### src/rtl/mips_pkg.sv
// Shared core types and constants for the instruction-fetch front end.
package mips_pkg;

  localparam int INSTR_W = 32;
  localparam int PC_W    = 32;

  localparam logic [INSTR_W-1:0] NOP_INSTR    = 32'h0000_0000;
  localparam logic [PC_W-1:0]    RESET_PC_DEF = 32'h0000_0000;

  typedef struct packed {
    logic [PC_W-1:0]    pc;
    logic [INSTR_W-1:0] ir;
  } fetch_entry_t;

  // Instruction addresses are word aligned; low two bits are dropped.
  function automatic logic [PC_W-1:0] align_pc(input logic [PC_W-1:0] pc);
    return pc & 32'hFFFF_FFFC;
  endfunction

endpackage

### src/rtl/if_fifo.sv
// Small prefetch FIFO of {pc, ir} pairs with flush; the head is read directly from storage.
module if_fifo
  import mips_pkg::*;
#(
  parameter  int DEPTH = 4,
  localparam int PW    = $clog2(DEPTH)
) (
  input  logic         clk,
  input  logic         rst_n_i,
  input  logic         flush_i,
  input  logic         push_i,
  input  fetch_entry_t push_data_i,
  input  logic         pop_i,
  output fetch_entry_t head_o,
  output logic [PW:0]  count_o,
  output logic         full_o,
  output logic         empty_o
);

  fetch_entry_t  mem_q [DEPTH];
  logic [PW-1:0] rd_q, rd_d;
  logic [PW-1:0] wr_q, wr_d;
  logic [PW:0]   count_q, count_d;
  logic          do_push, do_pop;

  assign do_push = push_i && !flush_i;
  assign do_pop  = pop_i && !flush_i && !empty_o;

  always_comb begin
    rd_d    = rd_q;
    wr_d    = wr_q;
    count_d = count_q;
    if (flush_i) begin
      rd_d    = '0;
      wr_d    = '0;
      count_d = '0;
    end else begin
      if (do_push) wr_d = wr_q + PW'(1);
      if (do_pop)  rd_d = rd_q + PW'(1);
      count_d = count_q + (PW+1)'(do_push) - (PW+1)'(do_pop);
    end
  end

  always_ff @(posedge clk or negedge rst_n_i) begin
    if (!rst_n_i) begin
      rd_q    <= '0;
      wr_q    <= '0;
      count_q <= '0;
    end else begin
      rd_q    <= rd_d;
      wr_q    <= wr_d;
      count_q <= count_d;
    end
  end

  // Storage needs no reset: the count masks every unwritten entry.
  for (genvar gi = 0; gi < DEPTH; gi++) begin : g_entry
    always_ff @(posedge clk) begin
      if (do_push && (wr_q == PW'(gi))) mem_q[gi] <= push_data_i;
    end
  end

  assign head_o  = mem_q[rd_q];
  assign count_o = count_q;
  assign full_o  = (count_q == (PW+1)'(DEPTH));
  assign empty_o = (count_q == '0);

  // The fetch credit scheme upstream must never overfill the buffer.
  a_no_overflow : assert property (@(posedge clk) disable iff (!rst_n_i) !(push_i && full_o));

endmodule

### src/rtl/if_prefetch.sv
// Instruction-fetch front end: drives the sync-read icache, buffers responses, flushes on redirect.
module if_prefetch
  import mips_pkg::*;
#(
  parameter int               DEPTH    = 4,
  parameter int               AW       = 9,
  parameter logic [PC_W-1:0]  RESET_PC = RESET_PC_DEF
) (
  input  logic               clk,
  input  logic               reset,
  input  logic               redirect,
  input  logic [PC_W-1:0]    redirect_pc,
  output logic               imem_en,
  output logic [AW-1:0]      imem_addr,
  input  logic [INSTR_W-1:0] imem_q,
  output logic               id_valid,
  input  logic               id_ready,
  output logic [INSTR_W-1:0] id_ir,
  output logic [PC_W-1:0]    id_pc
);

  localparam int PW = $clog2(DEPTH);

  logic [PC_W-1:0] fetch_pc_q, fetch_pc_d;
  logic [PC_W-1:0] pend_pc_q, pend_pc_d;
  logic            pending_q, pending_d;

  fetch_entry_t    push_data, head;
  logic [PW:0]     count;
  logic            full, empty;
  logic            push, pop;
  logic [PW+1:0]   in_flight;
  logic            credit_ok;

  // A request is only issued if its response is guaranteed a free slot.
  assign in_flight = {1'b0, count} + (PW+2)'(pending_q);
  assign credit_ok = in_flight < (PW+2)'(DEPTH);

  assign imem_en   = reset && !redirect && credit_ok;
  assign imem_addr = fetch_pc_q[AW+1:2];

  assign push      = pending_q && !redirect;
  assign pop       = id_valid && id_ready && !redirect;
  assign push_data = '{pc: pend_pc_q, ir: imem_q};

  always_comb begin
    fetch_pc_d = fetch_pc_q;
    pend_pc_d  = pend_pc_q;
    pending_d  = 1'b0;
    if (redirect) begin
      fetch_pc_d = align_pc(redirect_pc);
    end else if (imem_en) begin
      pend_pc_d  = fetch_pc_q;
      pending_d  = 1'b1;
      fetch_pc_d = fetch_pc_q + 32'd4;
    end
  end

  always_ff @(posedge clk or negedge reset) begin
    if (!reset) begin
      fetch_pc_q <= RESET_PC;
      pend_pc_q  <= '0;
      pending_q  <= 1'b0;
    end else begin
      fetch_pc_q <= fetch_pc_d;
      pend_pc_q  <= pend_pc_d;
      pending_q  <= pending_d;
    end
  end

  if_fifo #(.DEPTH(DEPTH)) u_fifo (
    .clk         (clk),
    .rst_n_i     (reset),
    .flush_i     (redirect),
    .push_i      (push),
    .push_data_i (push_data),
    .pop_i       (pop),
    .head_o      (head),
    .count_o     (count),
    .full_o      (full),
    .empty_o     (empty)
  );

  // An empty buffer presents a NOP bubble, identical to the pipeline flush value.
  assign id_valid = !empty;
  assign id_ir    = id_valid ? head.ir : NOP_INSTR;
  assign id_pc    = id_valid ? head.pc : '0;

  logic unused_full;
  assign unused_full = full;

endmodule

### config.mk
export PLATFORM = ihp-sg13g2
export DESIGN_NAME = if_prefetch
export DESIGN_NICKNAME = d
export VERILOG_FILES = /design/src/rtl/mips_pkg.sv /design/src/rtl/if_fifo.sv /design/src/rtl/if_prefetch.sv
export SDC_FILE = /design/constraint.sdc
export NUM_CORES = 1
export LEC_CHECK = 0
export BUFFER_PORTS_ARGS = -buffer_cell sg13g2_buf_4
export CAP_MARGIN = 0
export CORE_ASPECT_RATIO = 0.9
export CORE_UTILIZATION = 50
export CTS_CLUSTER_SIZE = 5
export DETAILED_ROUTE_END_ITERATION = 16
export PLACE_DENSITY = 0.75
export SYNTH_ARGS = -nofsm -noshare
export SYNTH_HDL_FRONTEND = slang
export SYNTH_SLANG_ARGS = --single-unit
### constraint.sdc
create_clock -name clk -period 1.1 [get_ports clk]
set_input_delay 0.22 -clock clk [delete_from_list [all_inputs] [get_ports clk]]
set_output_delay 0.22 -clock clk [all_outputs]
set_load 0.01 [all_outputs]
# Word level (Yosys, flattened, before mapping)
# Memory sizes are Yosys's and may differ from the RTL's.
# Cells that the tools add are included.
# totals
register_bits	72
ram_bits	256
in_bits	68
out_inout_bits	75
wordCells	69
mem_count	1
# mem_list
memory	words	width	rd	rd_clocked_by_memory_dff	wr	line	rtl
u_fifo.mem_q	4	64	1	0	1	if_fifo.sv:20	fetch_entry_t mem_q [DEPTH];
# op_classes
n_addsub	6
order_cmp	1
eq_ne	3
n_mux	28
bitwise_logic	1
reduce_logical	23
# op_table
operator	n
$mux 64	3
$reduce_or 64->1	3
$mux 32	4
$add 32x3->32 const B	1
$mux 2	7
$mux 1	13
$logic_and 1x1->1	12
$reduce_bool 2->1	3
$add 2x1->2 const B	2
$add 3x1->4	1
$eq 2x2->1 const B	2
$lt 4x3->1 const B	1
$add 3x1->3	1
$logic_not 3->1	1
$mux 3	1
$sub 3x1->3	1
$eq 2x1->1 const B	1
$logic_not 1->1	2
$logic_not 2->1	1
$reduce_and 2->1	1
$not 1->1	1

# Longest topological paths before layout
# Gate-level depths: netlist of the first run.
# logic_depth
word_depth	10
mapped_depth	9
mapped_depth_nobuf	6

# Hierarchy
# Synthesis of the first run repeated with hierarchy kept, for this count alone.
# hier_totals
cells_unflattened	1013
hier_area_um2	27462.7
# by_module_without_submodules
mod	n_inst	cells_per_inst	area_per_inst_um2	seq_area_each_um2
if_fifo	1	672	21531.4	12884.1
if_prefetch	1	341	5931.3	2988.3

# Worst setup path before layout of the first run
# OpenSTA, ideal clock, no wires.
# synth_path
path_type	register to register
from	register fetch_pc_q[3]
to	register fetch_pc_q[31]
setup_ps	120
t_arrival_ps	1046
required_ps	980
slack_ps	-66
path_stages_with_launch	8
n_path_buf	2
synth_period_minus_slack_ps	1166
cell_sequence	dfrbpq_1 -> buf_8 -> nand4_1 -> buf_4 -> nor4_2 -> nand3_1 -> mux2_1 -> nand2_2
# synth_between
elab_chain_len	3
# synth_rtl
item	line	rtl
start: declaration	if_prefetch.sv:24	logic [PC_W-1:0] fetch_pc_q, fetch_pc_d;
start signal: assignment	if_prefetch.sv:65	fetch_pc_q <= fetch_pc_d;
$add 32x3->32	if_prefetch.sv:55	fetch_pc_d = fetch_pc_q + 32'd4;
$mux 32	if_prefetch.sv:52	end else if (imem_en) begin
$mux 32	if_prefetch.sv:50	if (redirect) begin
# No other way between the ends. The select of a mux whose other input is x is not followed.
# A chain may end at the register's enable or synchronous reset.

# Worst setup path after layout of the first run
# layout_path
from	register u_fifo.rd_q[0]
to	output id_pc[31]
# layout_between
elab_chain_len	2
# layout_rtl
item	line	rtl
start: declaration	if_fifo.sv:21	logic [PW-1:0] rd_q, rd_d;
start signal: assignment	if_fifo.sv:50	rd_q <= rd_d;
$mem_v2 4x64	--	
$mux 32	if_prefetch.sv:87	assign id_pc = id_valid ? head.pc : '0;
end: declaration	if_prefetch.sv:19	output logic [PC_W-1:0] id_pc
# No other way between the ends.

==> results of run 1 <==
==> power by group <==
| part | switching (uW) | internal (uW) |
|---|---|---|
| Clock | 4190 | 10700 |
| Sequential | 869 | 18300 |
| Combinational | 1680 | 3320 |
| Total | 6740 | 32300 |
==> flip-flops by register name, summed over array words and instances (netlist names) <==
signal / flops
fetch_pc_q: 30
pend_pc_q: 30
pending_q: 1
u_fifo.count_o: 3
u_fifo.mem_q: 248
u_fifo.rd_q: 2
u_fifo.wr_q: 2
==> placed cells by master, fill, tap and decap left out, types with 7 or more instances in the layout <==
cell type      count
a22oi_1           17
and2_1            57
and2_2             8
buf_1             96
buf_16           122
buf_2             32
buf_4            137
buf_8             70
dfrbpq_1         309
dfrbpq_2           7
dlygate4sd3_1     12
inv_1             13
mux2_1           273
mux4_1            62
nand2_1           25
nand2_2           15
nand2b_1          14
nand3_1           21
nand4_1            9
nor2_1            13
nor2_2            10
nor2b_1           11
o21ai_1           34
or3_1              7
tiehi            248
==> metal layers <==
metal   vias to the layer above  share of wire  track usage
Metal5                        -        0.00070            0
Metal2                     4357           0.54        0.213
Metal4                        2          0.023      0.00115
Metal3                      188           0.44        0.148
Metal1                     5125              -            -
==> final timing paths <==
kind                                                end  cells past startpoint                          from
setup / recovery                              id_pc[31]                      5    u_fifo.rd_q[0]$_DFFE_PN0P_
hold / removal              u_fifo.count_o[2]$_DFF_PN0_                      2                      id_ready
setup reg to reg             fetch_pc_q[18]$_DFFE_PN0P_                     10   u_fifo.count_o[0]$_DFF_PN0_
hold reg to reg            u_fifo.mem_q[3][2]$_DFFE_PP_                      1  u_fifo.mem_q[3][2]$_DFFE_PP_
max in group asynchronous      pend_pc_q[3]$_DFFE_PN0P_                      5                         reset
min in group asynchronous    fetch_pc_q[20]$_DFFE_PN0P_                      3                         reset
==> cells in the mapped netlist <==
cell type	n	area [sq um]
mux4_1	62	2360
a221oi_1	1	14.5
tielo	1	7.26
and2_1	65	590
or3_1	7	88.9
nor2_2	1	10.9
buf_2	44	399
buf_4	9	131
dfrbpq_1	316	15500
o21ai_1	34	308
mux2_1	273	4950
tiehi	1	7.26
xor2_1	4	58.1
nand2_2	2	21.8
a21oi_1	12	109
nand4_1	9	98.0
and4_2	1	16.3
nor2_1	22	160
inv_4	1	10.9
nor2b_1	11	99.8
nor3_1	12	109
a22oi_1	17	184
nor4_1	2	21.8
nand2b_1	14	127
or2_1	2	18.1
buf_1	38	276
a21o_1	2	25.4
nand3_1	21	191
inv_1	13	70.8
buf_8	5	118
xnor2_1	4	58.1
nand2_1	38	276
mux2_2	1	20.0
and4_1	5	72.6
and3_1	3	38.1
nor4_2	1	21.8
==> kinds of logic (layout without fill, tap and decap cells) <==
logic type	Yosys count	in the layout
other	2	250
AO/OA/AOI/OAI	66	66
flip-flops	316	316
multiplexers	336	336
buffers and inverters	110	484
XOR/XNOR	8	8
AND/OR/NAND/NOR	216	216
==> cell type report <==
class | count | share of cell area
Tie cell | 250 | 0.0477
Sequential cell | 316 | 0.408
Multi-Input combinational cell | 626 | 0.270
Timing Repair Buffer | 387 | 0.176
Inverter | 14 | 0.00229
Clock buffer | 82 | 0.0967
Clock inverter | 1 | 0.000143
==> worst reg2reg max path: cells and delay by family (launching register included) <==
family / cells / stage delay [ns]
flip-flops: 1 / 0.18
AND/OR/NAND/NOR: 5 / 0.53
buffers and inverters: 5 / 0.44
==> through the flow <==
stage	total power, uW	instance area [sq um]	hold slack (ns)	std cells
detailed placement	23700	32100	0.309	1539
floorplan	21800	28400	0.283	1302
global route	40200	38000	-0.0000266	1676
global placement	23500	32100	0.308	1539
CTS	38800	36600	0.00129	1653
finish	39000	38000	0.0324	1676
==> repair_timing <==
item | CTS | global route
setup buffers | 23 | 31
hold buffers | 8 | 4
setup endpoints to repair | 256 | 354
endpoints found under the hold margin | 12 | 4
pin swaps | 37 | 41
gates resized for setup | 74 | 119
==> summary.txt, run 1 <==
die span in y: 254 microns
# fillers: 1937
worst path cell trace: buf_16 -> buf_16 -> mux4_1 -> and2_1 -> buf_4
crit path max fanout: 8
final setup vio count: 106
Metal3 routed WL: 22000 microns
Fin Setup TNS: -22.85 ns
1st-iter DRT viols: 465
mux cell area share after synthesis: 0.276
Final Core Density: 0.728
yosys warns: 1
Core Region: 52200 sq um
die width: 278 microns
Sink Count: 316
Setup WS pre-CTS: -0.150 ns
post-route ant nets: 0
VDD IR max: 0.0357 V
first-pass GRT wire length: 74500 microns
WL Metal2: 27200 microns
type of origin of the critical path: register
Clk pin slew, worst setup/hold paths: 0.02 ns
Arrival @ worst endpoint: 1.25 ns
clock tree buffer depth: 3
xor and xnor area share after synthesis: 0.00437
pin count of the biggest net entering global routing: 17
vias in the first global route: 10400
violated checks: fanout limit, setup timing
Tapcells: 0
Root Buffer: buf_8
total power per unit cell area: 1030 nW/um^2
WL/cell: 30.0 microns
Critical Path RT: 0.88 ns
WP buf/inv: 3
final WL: 50300 microns
register area: 15500 sq um
mean post-synth cell area: 25.2 sq um
initial antenna violation count: 0
CP max stage cell: mux4_1
CTS buffer count: 81
Setup WS post-layout: -0.368 ns
cell mode on critical path: buf_16
die area: 70500 sq um
fmax: 681 MHz
Area Growth Syn to Fin: 43.1%
n_diodes: 0
Via density: 5.77
skew final: 0.00488 ns
Synth Cell Area: 26600 sq um
crit path kind: reg2out
Largest delay share family, worst path: buffers and inverters
final hold vios: 0
Compound-Gate Fraction of Synth Area: 0.0242
Vias: 9672
Static Leak: 1.32 uW
DR DRC count: 0
fraction of the mapped netlist area in simple logic gates: 0.0738
actual slew at the worst max-slew pin: 0.233 ns
maxcap violations: 0
grt total ovfl: 0
#FFs+latches synth: 316
RSZ-0062 raised after global routing: yes
synth unique cells: 36
CP endpoint kind: output port
I/O pin total: 143
Final GP Congestion: 0.515
1st-pass router iterations: 5
Final period util: 1.33
Clock Latency Late Sink: 0.39 ns
multi-input combinational cell area: 10200 sq um
Hold Path Class: in2reg
H-tree depth: 4
CTS tree: built
# nets final: 1744
max-fanout violation count: 1
post-detail-place hpwl: 34600 microns
time the worst path needs with I/O delays and setup: 1.47 ns
flop2flop setup slack: -0.17 ns
Initial Util: 0.508
Port-buffer cells: 138
Metal4 WL: 1160 microns
Max Slew Vio Count: 0
Rows: 57
Overall Global Routing Usage: 0.0893
status: finished, violations left
largest family of logic cells by synthesized area: multiplexers
slowest stage delay, CP: 0.25 ns
share of post-route cells with drive strength above 1: 0.252
Max-Slew Margin vs Limit: 0.907
Mapped Cells: 1054
sequential share of the synthesized area: 0.583
Power figures use the tool's default switching activity.
==> run 2: changes to the inputs <==
--- a/config.mk
+++ b/config.mk
@@ -8,10 +8,10 @@
 export BUFFER_PORTS_ARGS = -buffer_cell sg13g2_buf_4
 export CAP_MARGIN = 0
 export CORE_ASPECT_RATIO = 0.9
-export CORE_UTILIZATION = 50
+export CORE_UTILIZATION = 53
 export CTS_CLUSTER_SIZE = 5
 export DETAILED_ROUTE_END_ITERATION = 16
-export PLACE_DENSITY = 0.75
+export PLACE_DENSITY = 0.79
 export SYNTH_ARGS = -nofsm -noshare
 export SYNTH_HDL_FRONTEND = slang
 export SYNTH_SLANG_ARGS = --single-unit
==> constraint.sdc (replaced) <==
create_clock -name clk -period 1.1 [get_ports clk]
set_input_delay 0.11 -clock clk [delete_from_list [all_inputs] [get_ports clk]]
set_output_delay 0.11 -clock clk [all_outputs]
set_load 0.01 [all_outputs]
==> run 2 against run 1 <==
  * The run still ends with fanout limit, setup timing unresolved
  * Count of clock-buffer cells in the layout is the same
  * Die area shrank 4.9%
  * Sequential share of layout area shrank 0.91 points
  * Register-to-register slack lost 0.12 ns
  * Core utilization grew 6.6 points
  * Clock power is essentially flat
  * Via count grew 5.2%
  * Critical endpoint is now fetch_pc_q[13]$_DFFE_PN0P_
  * Largest cell class unchanged
==> summary.txt, run 2 (same netlist as run 1, synthesis figures left out) <==
status: finished, violations left (unchanged)
violated checks: fanout limit, setup timing (unchanged)
post-route ant nets: 0 (unchanged)
fmax: 719 MHz (was 681 MHz)
clock tree buffer depth: 3 (unchanged)
Setup WS post-layout: -0.291 ns (was -0.368 ns)
Final GP Congestion: 0.517 (was 0.515)
first-pass GRT wire length: 78400 microns (was 74500 microns)
actual slew at the worst max-slew pin: 0.228 ns (was 0.233 ns)
type of origin of the critical path: register (unchanged)
Overall Global Routing Usage: 0.0993 (was 0.0893)
final setup vio count: 172 (was 106)
crit path launch: pending_q$_DFF_PN0_ (was u_fifo.rd_q[0]$_DFFE_PN0P_)
Largest regs: u_fifo.mem_q x248, fetch_pc_q x30, pend_pc_q x30 (unchanged)
commonest non-fill, non-tap cell in the layout: dfrbpq_1 (unchanged)
Area Growth Syn to Fin: 46.4% (was 43.1%)
WL/cell: 31.2 microns (was 30.0 microns)
fin cells: 1722 (was 1676)
DR DRC count: 0 (unchanged)
VDD IR max: 0.0148 V (was 0.0357 V)
CTS tree: built (unchanged)
hold path endpoint: u_fifo.wr_q[0]$_DFFE_PN0P_ (was u_fifo.count_o[2]$_DFF_PN0_)
Root Buffer: buf_8 (unchanged)
H-tree depth: 4 (unchanged)
RR Endpoint: fetch_pc_q[13]$_DFFE_PN0P_ (was fetch_pc_q[18]$_DFFE_PN0P_)
Pwr Total: 39100 uW (was 39000 uW)
placed cells: 1533 (was 1539)
crit path max fanout: 4 (was 8)
Tapcells: 0 (unchanged)
Final Core Density: 0.793 (was 0.728)
die area: 67000 sq um (was 70500 sq um)
post-detail-place hpwl: 34500 microns (was 34600 microns)
Static Leak: 1.10 uW (was 1.32 uW)
Initial Util: 0.542 (was 0.508)
time the worst path needs with I/O delays and setup: 1.39 ns (was 1.47 ns)
# nets final: 1790 (was 1744)
CP endpoint kind: register (was output port)
Rows: 55 (was 57)
Final period util: 1.26 (was 1.33)
I/O pin total: 143 (unchanged)
total power per unit cell area: 1010 nW/um^2 (was 1030 nW/um^2)
flop2flop setup slack: -0.29 ns (was -0.17 ns)
max-fanout violation count: 1 (unchanged)
RSZ-0062 raised after global routing: yes (unchanged)
Clk pin slew, worst setup/hold paths: 0.02 ns (about the same)
Vias: 10200 (was 9672)
n_diodes: 0 (unchanged)
1st-pass router iterations: 5 (unchanged)
die span in y: 247 microns (was 254 microns)
number of flip-flops in the largest register: 248 (unchanged)
Clock Latency Late Sink: 0.39 ns (about the same)
Port-buffer cells: 138 (unchanged)
Via density: 5.91 (was 5.77)
Core Region: 49000 sq um (was 52200 sq um)
vias in the first global route: 10800 (was 10400)
Hold Path Class: in2reg (unchanged)
Max-Slew Margin vs Limit: 0.909 (was 0.907)
hold path depth: 3 (was 2)
Fin Setup TNS: -20.15 ns (was -22.85 ns)
Critical Path RT: 1.36 ns (was 0.88 ns)
1st-iter DRT viols: 504 (was 465)
share of post-route cells with drive strength above 1: 0.240 (was 0.252)
Sink Count: 316 (unchanged)
initial antenna violation count: 0 (unchanged)
Hold Crit Start: redirect (was id_ready)
crit path kind: reg2reg (was reg2out)
Arrival @ worst endpoint: 1.65 ns (was 1.25 ns)
CTS buffer count: 81 (unchanged)
Biggest register: u_fifo.mem_q (unchanged)
maxcap violations: 0 (unchanged)
reg2reg start: pending_q$_DFF_PN0_ (was u_fifo.count_o[0]$_DFF_PN0_)
die width: 271 microns (was 278 microns)
Max Slew Vio Count: 0 (unchanged)
grt total ovfl: 0 (unchanged)
skew final: 0.00675 ns (was 0.00488 ns)
most frequent cells in the layout: 308 x dfrbpq_1, 273 x mux2_1, 248 x tiehi (was 309 x dfrbpq_1, 273 x mux2_1, 248 x tiehi)
final hold vios: 0 (unchanged)
pin count of the biggest net entering global routing: 17 (unchanged)
R2R depth: 9 (was 10)
final WL: 53800 microns (was 50300 microns)
-- run 2: cell count changes in the layout (fill, tap and decap cells not counted), sizes merged --
cell,previous run,this run
dlygate4sd3,12,63
buf,457,452
-- run 2: worst max-delay path by stage --
stage | end | slack (ns) | cells past startpoint
floorplan | fetch_pc_q[31]$_DFFE_PN0P_ | -0.02 | 7
global placement | fetch_pc_q[18]$_DFFE_PN0P_ | -0.1 | 8
detailed placement | u_fifo.mem_q[0][9]$_DFFE_PP_ | -0.31 | 8
CTS | id_pc[9] | -0.30 | 5
global route | id_pc[31] | -0.37 | 5
finish | fetch_pc_q[13]$_DFFE_PN0P_ | -0.29 | 9
-- run 2: layout make-up --
cell class	instances	area, sq um
sequential	316	15500
inverter	14	94.3
multi-input combinational	626	10200
clock buffer	82	3680
tie	250	1810
clock inverter	1	5.44
fill	1522	10100
timing repair buffer	433	7580
-- run 2: where the power goes --
group	internal (uW)	switching (uW)	total, uW
logic	3280	1730	5010
clock network	10700	4230	14900
registers	18300	896	19200
total	32300	6850	39100
-- run 2: worst max-delay path, stage by stage, from the launching register on --
cell      delay, ns
dfrbpq_2       0.19
nand3_1        0.07
nand3_1        0.18
inv_4          0.08
buf_8          0.09
buf_8          0.07
nand4_1        0.15
buf_2          0.14
o21ai_1        0.16
nand2b_1       0.13
-- run 2: per-layer routing --
layer   vias to the layer above  wire length (microns)  track usage
Metal5                        -                      0            0
Metal4                        0                   1580      0.00102
Metal3                      239                  22300        0.154
Metal2                     4722                  29900        0.251
Metal1                     5218                      -            -
-- run 2: what timing repair did --
item                                   in CTS  in global routing
resized for setup                          86                110
setup buffers                              17                 29
pin swaps                                  51                 38
hold buffers                               63                  0
endpoints found under the hold margin     160                  0
setup endpoints to repair                 233                232
-- run 2: metrics by stage --
| step | setup slack [ns] | hold WS (ns) | instance area (sq um) |
|---|---|---|---|
| floorplan | -0.0171 | 0.207 | 28400 |
| detailed placement | -0.306 | 0.280 | 32100 |
| finish | -0.291 | 0.0478 | 38900 |
| global placement | -0.0989 | 0.284 | 32000 |
| global route | -0.368 | 0.0439 | 38900 |
| CTS | -0.300 | 0.0185 | 37600 |
==> run 3: changes to the inputs <==
--- a/config.mk
+++ b/config.mk
@@ -7,8 +7,10 @@
 export LEC_CHECK = 0
 export BUFFER_PORTS_ARGS = -buffer_cell sg13g2_buf_4
 export CAP_MARGIN = 0
+export CELL_PAD_IN_SITES_DETAIL_PLACEMENT = 1
+export CELL_PAD_IN_SITES_GLOBAL_PLACEMENT = 2
 export CORE_ASPECT_RATIO = 0.9
-export CORE_UTILIZATION = 53
+export CORE_UTILIZATION = 40
 export CTS_CLUSTER_SIZE = 5
 export DETAILED_ROUTE_END_ITERATION = 16
 export PLACE_DENSITY = 0.79
==> run 3 against run 2 <==
  * The flow still finishes with violations (fanout limit, setup timing)
  * Clock skew is 0.0022 ns higher
  * Register-to-register slack gained 0.13 ns
  * Fmax down 0.94%
  * Routed wire length rose by 6.7%
  * Core utilization shrank 19 points
  * Critical path depth decreased by 3
  * Clock power barely moved
  * Largest cell class unchanged
==> summary.txt, run 3 (same netlist as run 1, synthesis figures left out) <==
Initial Util: 0.405 (was 0.542)
commonest non-fill, non-tap cell in the layout: dfrbpq_1 (unchanged)
Comb pwr share: 0.135 (was 0.128)
Core Region: 65600 sq um (was 49000 sq um)
register area: 15500 sq um (about the same)
Clock Latency Late Sink: 0.39 ns (about the same)
Fin Hold WS: 0.0652 ns (was 0.0478 ns)
clock tree buffer depth: 3 (unchanged)
WP buf/inv: 4 (unchanged)
crit path launch: u_fifo.rd_q[0]$_DFFE_PN0P_ (was pending_q$_DFF_PN0_)
final hold vios: 0 (unchanged)
reg2reg start: u_fifo.count_o[2]$_DFF_PN0_ (was pending_q$_DFF_PN0_)
Metal4 WL: 445 microns (was 1580 microns)
final WL: 57400 microns (was 53800 microns)
status: finished, violations left (unchanged)
Hold Path Class: in2async (was in2reg)
Net Sw Power: 6970 uW (was 6850 uW)
first-pass GRT wire length: 83600 microns (was 78400 microns)
Root Buffer: buf_8 (unchanged)
WL/cell: 33.1 microns (was 31.2 microns)
WL Metal2: 32300 microns (was 29900 microns)
Tapcells: 0 (unchanged)
Arrival @ worst endpoint: 1.29 ns (was 1.65 ns)
final setup vio count: 161 (was 172)
violated checks: fanout limit, setup timing (unchanged)
vias in the first global route: 11200 (was 10800)
# fillers: 3510 (was 1522)
1st-pass router iterations: 4 (was 5)
Static Leak: 1.91 uW (was 1.10 uW)
H-tree depth: 4 (unchanged)
Via density: 5.72 (was 5.91)
initial antenna violation count: 0 (unchanged)
Setup WS post-layout: -0.304 ns (was -0.291 ns)
Biggest register: u_fifo.mem_q (unchanged)
n_diodes: 0 (unchanged)
Sequential Power Share: 0.486 (was 0.491)
max-fanout violation count: 1 (unchanged)
total power per unit cell area: 992 nW/um^2 (was 1010 nW/um^2)
Largest delay share family, worst path: buffers and inverters (was simple AND/OR/NAND/NOR gates)
multi-input combinational cell area: 10300 sq um (was 10200 sq um)
CTS buffer count: 81 (unchanged)
Pint: 32500 uW (was 32300 uW)
RSZ-0062 raised after global routing: yes (unchanged)
Final period util: 1.28 (was 1.26)
share of power burned in the clock network: 0.379 (was 0.381)
actual slew at the worst max-slew pin: 0.238 ns (was 0.228 ns)
DR DRC count: 0 (unchanged)
number of flip-flops in the largest register: 248 (unchanged)
crit path kind: reg2out (was reg2reg)
CTS tree: built (unchanged)
slowest stage delay, CP: 0.24 ns (was 0.19 ns)
design area: 39800 sq um (was 38900 sq um)
Sink Count: 316 (unchanged)
skew final: 0.00898 ns (was 0.00675 ns)
VDD IR max: 0.0128 V (was 0.0148 V)
worst path cell trace: buf_16 -> buf_16 -> buf_1 -> mux4_1 -> and2_1 -> buf_4 (was nand3_1 -> nand3_1 -> inv_4 -> buf_8 -> buf_8 -> nand4_1 -> buf_2 -> o21ai_1 -> nand2b_1)
Vias: 9919 (was 10200)
grt total ovfl: 0 (unchanged)
fmax: 712 MHz (was 719 MHz)
post-detail-place hpwl: 39000 microns (was 34500 microns)
CP endpoint kind: output port (was register)
Area Growth Syn to Fin: 49.8% (was 46.4%)
Largest regs: u_fifo.mem_q x248, fetch_pc_q x30, pend_pc_q x30 (unchanged)
maxcap violations: 0 (unchanged)
crit path max fanout: 8 (was 4)
share of post-route cells with drive strength above 1: 0.251 (was 0.240)
Port-buffer cells: 138 (unchanged)
1st-iter DRT viols: 353 (was 504)
Rows: 64 (was 55)
Critical Path RT: 0.99 ns (was 1.36 ns)
most frequent cells in the layout: 311 x dfrbpq_1, 273 x mux2_1, 248 x tiehi (was 308 x dfrbpq_1, 273 x mux2_1, 248 x tiehi)
time the worst path needs with I/O delays and setup: 1.40 ns (was 1.39 ns)
die width: 307 microns (was 271 microns)
Final GP Congestion: 0.509 (was 0.517)
Metal3 routed WL: 24700 microns (was 22300 microns)
placed instance area: 31900 sq um (was 32100 sq um)
die span in y: 279 microns (was 247 microns)
CP max stage cell: mux4_1 (was dfrbpq_2)
post-route ant nets: 0 (unchanged)
Max-Slew Margin vs Limit: 0.905 (was 0.909)
type of origin of the critical path: register (unchanged)
sw frac: 0.177 (was 0.175)
I/O pin total: 143 (unchanged)
cell mode on critical path: buf_16
Fin Setup TNS: -20.14 ns (was -20.15 ns)
# nets final: 1803 (was 1790)
pin count of the biggest net entering global routing: 17 (unchanged)
Overall Global Routing Usage: 0.0835 (was 0.0993)
die area: 85700 sq um (was 67000 sq um)
Max Slew Vio Count: 0 (unchanged)
Clk pin slew, worst setup/hold paths: 0.02 ns (about the same)
-- run 3: cell types whose count changed in the layout (fill, tap and decap cells not counted), moves of 4 or more --
cell     delta
and2_2      -5
and2_1      +5
nand2_2     +8
buf_2      -10
a21oi_1     -4
buf_8       +4
nand2_1     -8
a21oi_2     +4
buf_16     +18
-- run 3: layout make-up --
class,instances,area share
clock inverters,1,0.000137
tie cells,250,0.0456
repair buffers,446,0.212
multi-input cells,626,0.258
clock buffers,82,0.0924
flip-flops and latches,316,0.389
inverters,14,0.00237
-- run 3: worst paths after layout --
check | cells past startpoint | slack, ns | end
max in group asynchronous | 4 | 0.51 | fetch_pc_q[28]$_DFFE_PN0P_
max | 6 | -0.30 | id_ir[20]
min | 2 | 0.07 | pend_pc_q[14]$_DFFE_PN0P_
max reg2reg | 10 | -0.16 | fetch_pc_q[12]$_DFFE_PN0P_
min reg2reg | 1 | 0.31 | u_fifo.mem_q[0][5]$_DFFE_PP_
min in group clk | 5 | 0.19 | u_fifo.mem_q[0][63]$_DFFE_PP_
-- run 3: power groups by stage --
stage               logic (uW)  clock network, uW  registers (uW)
floorplan                 2880                  0           18900
global placement          4360                  0           19200
detailed placement        4430                  0           19200
CTS                       5050              15000           19200
global route              5740              15600           19400
finish                    5330              15000           19200
-- run 3: stage by stage --
| step | util | setup WS (ns) | std cells | power, uW |
|---|---|---|---|---|
| 6_report | 0.606 | -0.304 | 1735 | 39500 |
| 3_3_place_gp | 0.487 | -0.0755 | 1544 | 23600 |
| 4_1_cts | 0.578 | -0.317 | 1713 | 39300 |
| 5_1_grt | 0.606 | -0.394 | 1735 | 40700 |
| 2_1_floorplan | - | -0.0171 | 1302 | 21800 |
| 3_5_place_dp | 0.487 | -0.0927 | 1544 | 23700 |
-- run 3: repair_timing --
item                                    in CTS  in global routing
setup buffers                               22                 30
pin swaps                                   40                 48
hold buffers                                64                  0
endpoints found under the setup margin     218                285
resized for setup                          127                157
endpoints found under the hold margin      165                  0
-- run 3: worst reg2reg max path, stage by stage (launching register included) --
cell and delay [ns]:
dfrbpq_2 0.18, buf_1 0.07, nor2_2 0.04, nand3_1 0.11
buf_8 0.12, inv_8 0.04, buf_16 0.07, nand4_1 0.15
buf_1 0.11, mux2_1 0.13, a21o_1 0.11
-- run 3: metal layers --
metal	vias to the layer above	GRT usage	share of wire
Metal1	5235	-	-
Metal2	4612	0.206	0.56
Metal3	72	0.135	0.43
Metal4	0	0	0.0078
Metal5	-	0	0
